==> config.mk <==
export PLATFORM = ihp-sg13g2
export DESIGN_NAME = rand_req_arbiter
export DESIGN_NICKNAME = d
export VERILOG_FILES = /design/src/rtl/rand_pkg.sv /design/src/rtl/lfsr16.sv /design/src/rtl/rand_req_arbiter.sv
export SDC_FILE = /design/constraint.sdc
export NUM_CORES = 1
export LEC_CHECK = 0
export BUFFER_PORTS_ARGS = -buffer_cell sg13g2_buf_2
export CORE_MARGIN = 22
export CORE_UTILIZATION = 50
export DETAILED_ROUTE_END_ITERATION = 10
export GPL_ROUTABILITY_DRIVEN = 1
export PLACE_DENSITY = 0.79
export SYNTH_ARGS = -nofsm -noshare
export SYNTH_HDL_FRONTEND = slang
export SYNTH_SLANG_ARGS = --single-unit
==> constraint.sdc <==
create_clock -name clk -period 1.16 [get_ports clk]
set_clock_uncertainty 0.1 [all_clocks]
set_input_delay 0.116 -clock clk [delete_from_list [all_inputs] [get_ports clk]]
set_output_delay 0.116 -clock clk [all_outputs]
set_load 0.01 [all_outputs]
==> src/rtl/rand_pkg.sv <==
// Shared constants and types for the random-bit arbiter slice.
// The LFSR polynomial lives here so the generator and any model agree on taps.
package rand_pkg;

  localparam int LFSR_W = 16;
  localparam logic [LFSR_W-1:0] DEFAULT_SEED = 16'h68F3;

  localparam int TAP0 = 0;
  localparam int TAP1 = 2;
  localparam int TAP2 = 3;
  localparam int TAP3 = 5;

  typedef enum logic {
    FILL,
    READY
  } arb_state_t;

  // Right-shifting Fibonacci step: the tap XOR re-enters at the MSB.
  function automatic logic [LFSR_W-1:0] lfsr_next(input logic [LFSR_W-1:0] q);
    return {q[TAP0] ^ q[TAP1] ^ q[TAP2] ^ q[TAP3], q[LFSR_W-1:1]};
  endfunction

endpackage

==> src/rtl/lfsr16.sv <==
// Free-running 16-bit Fibonacci LFSR; serial output is the LSB.
// Optional all-zero lockup recovery under RAND_ARB_LOCKUP_GUARD_EN.
module lfsr16
  import rand_pkg::*;
#(
  parameter logic [LFSR_W-1:0] SEED = DEFAULT_SEED
) (
  input  logic clk,
  input  logic rst,
  output logic q_out,
  output logic q_valid
);

  logic [LFSR_W-1:0] q;

`ifdef RAND_ARB_LOCKUP_GUARD_EN
  localparam logic [LFSR_W-1:0] RELOAD = (SEED == '0) ? 16'h0001 : SEED;

  logic lockup;
  assign lockup = (q == '0);

  // A stuck all-zero state is replaced by a known nonzero value; its bit is flagged unusable.
  always_ff @(posedge clk or posedge rst) begin
    if (rst) begin
      q <= SEED;
    end else if (lockup) begin
      q <= RELOAD;
    end else begin
      q <= lfsr_next(q);
    end
  end

  assign q_valid = ~lockup;
`else
  if (SEED == '0) begin : g_seed_check
    $error("lfsr16: SEED of zero locks the LFSR without the lockup guard");
  end

  always_ff @(posedge clk or posedge rst) begin
    if (rst) begin
      q <= SEED;
    end else begin
      q <= lfsr_next(q);
    end
  end

  assign q_valid = 1'b1;
`endif

  assign q_out = q[0];

endmodule

==> src/rtl/rand_req_arbiter.sv <==
// Builds WIDTH-bit words from a shared LFSR and hands each word to one requester, round-robin.
// Optional lockup guard in lfsr16 is enabled by defining RAND_ARB_LOCKUP_GUARD_EN.
module rand_req_arbiter
  import rand_pkg::*;
#(
  parameter int NREQ = 4,
  parameter int WIDTH = 8,
  parameter logic [LFSR_W-1:0] SEED = DEFAULT_SEED,
  localparam int IDW = (NREQ > 1) ? $clog2(NREQ) : 1
) (
  input  logic             clk,
  input  logic             rst,
  input  logic [NREQ-1:0]  req,
  output logic [NREQ-1:0]  ack,
  output logic [WIDTH-1:0] rand_val,
  output logic [IDW-1:0]   rand_id,
  output logic             busy
);

  if (NREQ < 2 || NREQ > 8) begin : g_nreq_check
    $error("rand_req_arbiter: NREQ must be 2..8");
  end
  if (WIDTH < 1 || WIDTH > 16) begin : g_width_check
    $error("rand_req_arbiter: WIDTH must be 1..16");
  end

  localparam logic [4:0] CNT_LAST = 5'(WIDTH - 1);

  logic             q_bit;
  logic             q_valid;
  logic [WIDTH-1:0] acc;
  logic [4:0]       cnt;
  logic [IDW-1:0]   ptr;
  logic [IDW-1:0]   win;
  arb_state_t       state;

  lfsr16 #(
    .SEED(SEED)
  ) u_lfsr (
    .clk    (clk),
    .rst    (rst),
    .q_out  (q_bit),
    .q_valid(q_valid)
  );

  // First requesting index at or above ptr, wrapping around to the bottom.
  function automatic logic [IDW-1:0] rr_pick(input logic [NREQ-1:0] r, input logic [IDW-1:0] p);
    logic [IDW-1:0] w;
    logic           found;
    int             idx;
    w     = '0;
    found = 1'b0;
    for (int k = 0; k < NREQ; k++) begin
      idx = (int'(p) + k) % NREQ;
      if (!found && r[idx]) begin
        w     = IDW'(idx);
        found = 1'b1;
      end
    end
    return w;
  endfunction

  assign win = rr_pick(req, ptr);

  // Every READY->FILL transition discards the current LFSR bit, so no bit reaches two owners.
  always_ff @(posedge clk or posedge rst) begin
    if (rst) begin
      state    <= FILL;
      acc      <= '0;
      cnt      <= '0;
      ptr      <= '0;
      ack      <= '0;
      rand_val <= '0;
      rand_id  <= '0;
      busy     <= 1'b1;
    end else begin
      ack <= '0;
      case (state)
        FILL: begin
          if (q_valid) begin
            acc <= WIDTH'({acc, q_bit});
            cnt <= cnt + 5'd1;
            if (cnt == CNT_LAST) begin
              state <= READY;
              busy  <= 1'b0;
            end
          end
        end
        READY: begin
          if (|req) begin
            ack      <= NREQ'(1) << win;
            rand_val <= acc;
            rand_id  <= win;
            ptr      <= (int'(win) == NREQ - 1) ? '0 : win + IDW'(1);
            cnt      <= '0;
            state    <= FILL;
            busy     <= 1'b1;
          end
        end
        default: state <= FILL;
      endcase
    end
  end

endmodule

==> ihp-sg13g2_excerpts/config.mk <==
# From ihp-sg13g2/config.mk (excerpt)
# The design's config.mk overrides what is set with ?=.
export DONT_USE_CELLS += \
sg13g2_lgcp_1 \
sg13g2_sighold \
sg13g2_slgcp_1 \
sg13g2_dfrbp_2
export MIN_ROUTING_LAYER    ?= Metal2
export MAX_ROUTING_LAYER    ?= Metal5
==> ihp-sg13g2_excerpts/tech.lef <==
# From ihp-sg13g2/lef/sg13g2_tech.lef (excerpt)
LAYER Metal2
  TYPE ROUTING ;
  DIRECTION VERTICAL ;
  PITCH 0.48 ;
  WIDTH 0.20 ;
END Metal2
LAYER Metal3
  TYPE ROUTING ;
  DIRECTION HORIZONTAL ;
  PITCH 0.42 ;
  WIDTH 0.20 ;
END Metal3
LAYER Metal4
  TYPE ROUTING ;
  DIRECTION VERTICAL ;
  PITCH 0.48 ;
  WIDTH 0.20 ;
END Metal4
LAYER Metal5
  TYPE ROUTING ;
  DIRECTION HORIZONTAL ;
  PITCH 0.42 ;
  WIDTH 0.20 ;
END Metal5
# From ihp-sg13g2/lef/sg13g2_stdcell.lef (excerpt)
SITE CoreSite
  CLASS CORE ;
  SIZE 0.48 BY 3.78 ;
END CoreSite
==> ihp-sg13g2_excerpts/setRC.tcl <==
# From ihp-sg13g2/setRC.tcl (excerpt)
# Resistance in kohm and capacitance in pF, per um of wire. Final timing uses extracted values instead.
set_layer_rc -layer Metal2 -resistance 2.53519E-03 -capacitance 1.69121E-04
set_layer_rc -layer Metal3 -resistance 1.54329E-03 -capacitance 1.82832E-04
set_layer_rc -layer Metal4 -resistance 6.31424E-04 -capacitance 1.66454E-04
set_layer_rc -layer Metal5 -resistance 6.84051E-04 -capacitance 8.57431E-05
set_wire_rc -signal -resistance 2.07259E-03 -capacitance 1.73072E-04
set_wire_rc -clock -resistance 2.48603E-03 -capacitance 1.44812E-04
==> ihp-sg13g2_excerpts/cells.lib <==
/* An excerpt, not the whole library; the values are those that the flow read. Cells: for some kinds
   of gate, the type with the most instances after synthesis. Some cells of the worst setup path
   after synthesis are included. Some of that path's arcs have their delay table, with only the
   index points near the path's slews and loads. Where several tables fit an arc's edges, the
   slowest sets its delay; tables that set no delay on this path are left out. Everything else is
   left out. */
/* ihp-sg13g2/lib/sg13g2_stdcell_typ_1p20V_25C.lib */
library (sg13g2_stdcell_typ_1p20V_25C) {
  delay_model : table_lookup;
  capacitive_load_unit (1,pf);
  leakage_power_unit : "1pW";
  time_unit : "1ns";
  voltage_unit : "1V";
  nom_temperature : 25;
  nom_voltage : 1.2;
  operating_conditions (sg13g2_stdcell_typ_1p20V_25C) {
    process : 1;
    temperature : 25;
    voltage : 1.2;
  }
  lu_table_template (TIMING_DELAY_7x7ds1) {
    variable_1 : input_net_transition;
    variable_2 : total_output_net_capacitance;
  }
  cell (sg13g2_a21oi_1) {
    area : 9.072;
    pin (Y) {
      direction : "output";
      function : "!((A1*A2)+B1)";
      timing () {
        related_pin : "A2";
        timing_sense : negative_unate;
        timing_type : combinational;
        cell_fall (TIMING_DELAY_7x7ds1) {
          index_1 ("0.0186, 0.0966");
          index_2 ("0.001, 0.0234");
          values ( \
            "0.0437264, 0.138243", \
            "0.0725252, 0.175583" \
          );
        }
      }
    }
    pin (A1) {
      direction : "input";
      capacitance : 0.00301392;
    }
    pin (A2) {
      direction : "input";
      capacitance : 0.00304949;
    }
    pin (B1) {
      direction : "input";
      capacitance : 0.00287829;
    }
  }
  cell (sg13g2_dfrbpq_1) {
    area : 48.9888;
    cell_leakage_power : 510.516;
    pin (Q) {
      direction : "output";
      function : "IQ";
      timing () {
        related_pin : "CLK";
        timing_sense : non_unate;
        timing_type : rising_edge;
        cell_rise (TIMING_DELAY_7x7ds1) {
          index_1 ("0.0186, 0.0966");
          index_2 ("0.001, 0.0234, 0.039");
          values ( \
            "0.156312, 0.221556, 0.264872", \
            "0.193883, 0.259702, 0.303134" \
          );
        }
      }
    }
    pin (CLK) {
      direction : "input";
      capacitance : 0.00276968;
    }
    pin (D) {
      direction : "input";
      capacitance : 0.00141962;
    }
    pin (RESET_B) {
      direction : "input";
      capacitance : 0.00508666;
    }
    ff (IQ,IQN) {
      clear : "RESET_B'";
      clocked_on : "CLK";
      next_state : "D";
    }
  }
  cell (sg13g2_inv_1) {
    area : 5.4432;
    cell_leakage_power : 63.0032;
    pin (Y) {
      direction : "output";
      function : "!(A)";
    }
    pin (A) {
      direction : "input";
      capacitance : 0.00286745;
    }
  }
  cell (sg13g2_mux2_1) {
    area : 18.144;
    cell_leakage_power : 246.339;
    pin (X) {
      direction : "output";
      function : "(!S*A0)+(S*A1)";
    }
    pin (A0) {
      direction : "input";
      capacitance : 0.00278055;
    }
    pin (A1) {
      direction : "input";
      capacitance : 0.00288461;
    }
    pin (S) {
      direction : "input";
      capacitance : 0.00505031;
    }
  }
  cell (sg13g2_nand2_1) {
    area : 7.2576;
    cell_leakage_power : 81.2456;
    pin (Y) {
      direction : "output";
      function : "!(A*B)";
    }
    pin (A) {
      direction : "input";
      capacitance : 0.00288593;
    }
    pin (B) {
      direction : "input";
      capacitance : 0.00297812;
    }
  }
  cell (sg13g2_nand2b_1) {
    area : 9.072;
    pin (Y) {
      direction : "output";
      function : "!(!A_N*B)";
      timing () {
        related_pin : "A_N";
        timing_sense : positive_unate;
        timing_type : combinational;
        cell_rise (TIMING_DELAY_7x7ds1) {
          index_1 ("0.0186, 0.0966, 0.174");
          index_2 ("0.001, 0.0234, 0.039");
          values ( \
            "0.0520899, 0.117563, 0.161084", \
            "0.0854411, 0.151485, 0.195193", \
            "0.106475, 0.173123, 0.216762" \
          );
        }
      }
    }
    pin (A_N) {
      direction : "input";
      capacitance : 0.00224218;
    }
    pin (B) {
      direction : "input";
      capacitance : 0.00302537;
    }
  }
  cell (sg13g2_or3_1) {
    area : 12.7008;
    pin (X) {
      direction : "output";
      function : "(A+B+C)";
      timing () {
        related_pin : "A";
        timing_sense : positive_unate;
        timing_type : combinational;
        cell_fall (TIMING_DELAY_7x7ds1) {
          index_1 ("0.0186, 0.0966, 0.174");
          index_2 ("0.001, 0.0234, 0.039");
          values ( \
            "0.132965, 0.207909, 0.245782", \
            "0.159973, 0.235072, 0.273302", \
            "0.178827, 0.255109, 0.293378" \
          );
        }
      }
    }
    pin (A) {
      direction : "input";
      capacitance : 0.00259423;
    }
    pin (B) {
      direction : "input";
      capacitance : 0.00252763;
    }
    pin (C) {
      direction : "input";
      capacitance : 0.00240308;
    }
  }
  cell (sg13g2_xor2_1) {
    area : 14.5152;
    pin (X) {
      direction : "output";
      function : "(A^B)";
      timing () {
        related_pin : "B";
        timing_sense : positive_unate;
        timing_type : combinational;
        when : "!A";
        cell_fall (TIMING_DELAY_7x7ds1) {
          index_1 ("0.0186, 0.0966, 0.174");
          index_2 ("0.001, 0.0234");
          values ( \
            "0.0809645, 0.141876", \
            "0.112178, 0.174534", \
            "0.133433, 0.197358" \
          );
        }
      }
    }
    pin (A) {
      direction : "input";
      capacitance : 0.00574527;
    }
    pin (B) {
      direction : "input";
      capacitance : 0.00513561;
    }
  }
}
# Cells and area after synthesis, for the excerpt's cell types
[synth_cell_usage]
columns = ["cell", "n", "area_um2"]
rows = [
  ["dfrbpq_1", 47, 2302.5],
  ["mux2_1", 17, 308.4],
  ["inv_1", 13, 70.8],
  ["nand2_1", 12, 87.1],
  ["nand2b_1", 5, 45.4],
  ["xor2_1", 4, 58.1],
  ["a21oi_1", 3, 27.2],
  ["or3_1", 1, 12.7],
  ["types not in the excerpt (15)", 30, 353.8],
  ["total", 132, 3265.9],
]

# Cell delays on the worst setup path before layout
# No wires, ideal clock.
[synth_path_start]
path_type = "register to register"
launch_clock_arrival_ns = 0.0000
[synth_path_arcs]
columns = ["cell", "pins", "edges", "input_transition_ns", "load_cap_pF", "arc_delay_ns", "t_out_ns"]
rows = [
  ["dfrbpq_1", "CLK to Q", "rise to rise", 0.0000, 0.0173, 0.1948, 0.1948],
  ["nand2b_1", "A_N to Y", "rise to rise", 0.0799, 0.0031, 0.0844, 0.2793],
  ["a21oi_1", "A2 to Y", "rise to fall", 0.0275, 0.0026, 0.0538, 0.3330],
  ["or3_1", "A to X", "fall to fall", 0.0388, 0.0129, 0.1799, 0.5130],
  ["xor2_1", "B to X", "fall to fall", 0.0640, 0.0032, 0.1051, 0.6180],
  ["o21ai_1", "A2 to Y", "fall to rise", 0.0480, 0.0014, 0.0725, 0.6906],
]
[synth_path_end]
arrival_ns = 0.6906
t_required_ns = 0.9327
setup_slack_ns = 0.2422

==> metrics <==
outcome=complete, no violations; f_max=966 MHz; final hold viol count=0; Final Cell Area=3620 um^2; die area=15600 um^2; Worst EP required=1.16 ns; hpwl dp=3190 um; actual slew at the worst max-slew pin=0.221 ns; area of the mapped netlist=3270 um^2; synth top area cells=dfrbpq_1 71%, mux2_1 9.4%, nand2_1 2.7%; Overflow after GRT=0; global-route wire length before repair=6710 um; # DRC=0; buffers added on ports=20; Hold Buf Count CTS=0; CP endpoint kind=flop; clk slew on worst S/H paths=0.04 ns; register area share after synthesis=70.5%; CP max FO=6; drt via density=5.86; final setup violation count=0; number of global-route vias before repair=1091; core area=6400 um^2; Cell Int Power=0.00340 W; routability cong.=0.517; total of warnings raised by yosys=1; Final period util=89.3%; maxcap violations=0; cell taking the most area after synthesis=dfrbpq_1; Clock Tree Buf Depth=2; Worst setup SP type=flop; top-area cell type share of the netlist area=70.5%; Lkg Pwr=196 nW; part of the power in registers=68.3%; Place WS=0.124 ns; post-CTS setup buffers=0; Sw Ratio=19.5%; CTS tree=built; Tot GR Track Use=4.01%; final worst slack=0.124 ns; post-route minimum period=1.04 ns; n_diodes=0; share of layout cells above drive strength 1=19.8%; Initial Utilization=51.0%; RSZ-0062 raised after global routing=no; Sink Count=47; Synth Register Bits=47; Synth Area per Inst=24.7 um^2; reg2reg path depth=5; Comb pwr share=17.3%; Slew HR=91.2%; Post-Syn Nets=138; Mapped Cells=132; crit path kind=reg2reg; CTS root buffer=buf_4; Max rail drop VDD=5.75 mV; CP arrival=1.04 ns; Post-Place Cell Area=3490 um^2; Fill cells=323; area growth from synthesis to layout=10.9%; TritonCTS buffer count=9; DR pass1 iterations=4; Rows=21; Layout Cells excl Fill=172; clock network fraction of design power=14.4%; PD cells=1170 nW/um^2; Clock Latency Late Sink=0.23 ns; H-tree Lvls=3; net switching power=0.000822 W; die boundary width=125 um; Iter 0 DRT Violations=60; largest net degree at the start of global routing=9; Routed WL=4200 um; Yosys cell types=23; post-cts sizing count=0; Final ANT Viol Nets=0; # nets final=179; Final Max Tran Viols=0; setup TNS=0 ns; DR vias=1008; TAP cells=0; dpl cells=162; per-cell routed wire length=24.4 um; max-fanout violation count=0; Min-Delay Path Class=in2async; initial antenna violation count=0; power after layout=0.00422 W; chip height=125 um; I/O pin count=21
flip-flops by register name, indices dropped and copies added, names as in the netlist:
name	count
u_lfsr.q	16
acc	8
rand_val	8
cnt	5
ack	4
ptr	2
rand_id	2
busy	1
state	1
routing by layer:
| layer | GRT usage [%] | wire length (um) |
|---|---|---|
| Metal5 | 0 | 0 |
| Metal4 | 0 | 33 |
| Metal3 | 6.37 | 1840 |
| Metal2 | 10.2 | 2330 |
critical path: stages, from the launching register on:
cell	delay (ns)
dfrbpq_1	0.23
nand2b_1	0.10
a21oi_1	0.07
or3_1	0.21
xor2_1	0.12
o21ai_1	0.09
cell families (layout without fill, tap and decap cells):
kind of cell,after synthesis,in the layout,share of synthesized area [%]
buffers and inverters,16,56,4.50
and+or+nand+nor,33,33,8.83
xor gates and xnor gates,7,7,3.11
DFF,47,47,70.5
muxes,17,17,9.44
AOI/OAI and AO/OA,12,12,3.61
synthesized netlist by cell type, drive strengths merged:
cell type   n
dfrbpq     47
xor2        4
or3         1
buf         3
mux2       17
nand2      12
a21oi       3
nand2b      5
or2         2
and2        1
nor4        2
inv        13
o21ai       7
nor2        6
nand3       2
a21o        1
nor2b       2
xnor2       3
a221oi      1
cell type report:
type                            instances  area, um^2  area share [%]
Clock inverter                          1        5.44           0.150
Inverter                               13        72.6            2.00
Multi-Input combinational cell         69         816            22.5
Timing Repair Buffer                   33         294            8.12
Clock buffer                            9         131            3.61
Sequential cell                        47        2300            63.6
cells in the final DEF, fill, tap and decap left out:
cell,synthesis,final
a21oi_1,3,3
nor2_2,1,1
buf_2,0,21
nor4_1,1,1
mux2_1,17,17
inv_1,13,13
or3_1,1,1
a221oi_1,1,1
nor2_1,5,5
nand2b_1,5,5
buf_8,1,1
buf_1,1,11
nor4_2,1,1
o21ai_1,7,7
inv_2,0,1
dfrbpq_1,47,47
or2_1,2,2
xnor2_1,3,3
and2_1,1,1
nor2b_1,2,2
a21o_1,1,1
nand3_1,2,2
xor2_1,4,4
nand2_1,12,12
buf_4,0,9
per-stage QoR:
step | hold WS, ns | util, %
final | 0.0324 | 56.6
after global routing | 0.0297 | 56.6
after CTS | 0.0363 | 56.6
after detailed placement | 0.0884 | 54.5
after global placement | 0.0861 | 54.5
after floorplan | 0.0836 | -
final timing paths:
kind	startpoint	end	slack [ns]
worst max-delay path	ptr[1]	ptr[1]	0.12
worst min-delay path	rst	cnt[4]	0.03
worst max register to register	ptr[1]	ptr[1]	0.12
worst min register to register	u_lfsr.q[9]	u_lfsr.q[8]	0.10
max in group asynchronous	rst	u_lfsr.q[7]	0.57
min in group clk	req[3]	ack[0]	0.10
power groups by stage:
stage | combinational (W) | clock [W] | sequential, W
after detailed placement | 0.000744 | 0 | 0.00292
after floorplan | 0.000497 | 0 | 0.00290
after CTS | 0.000749 | 0.000622 | 0.00289
after global routing | 0.000814 | 0.000682 | 0.00292
final | 0.000730 | 0.000606 | 0.00288
after global placement | 0.000712 | 0 | 0.00289
Power figures use the tool's default switching activity.
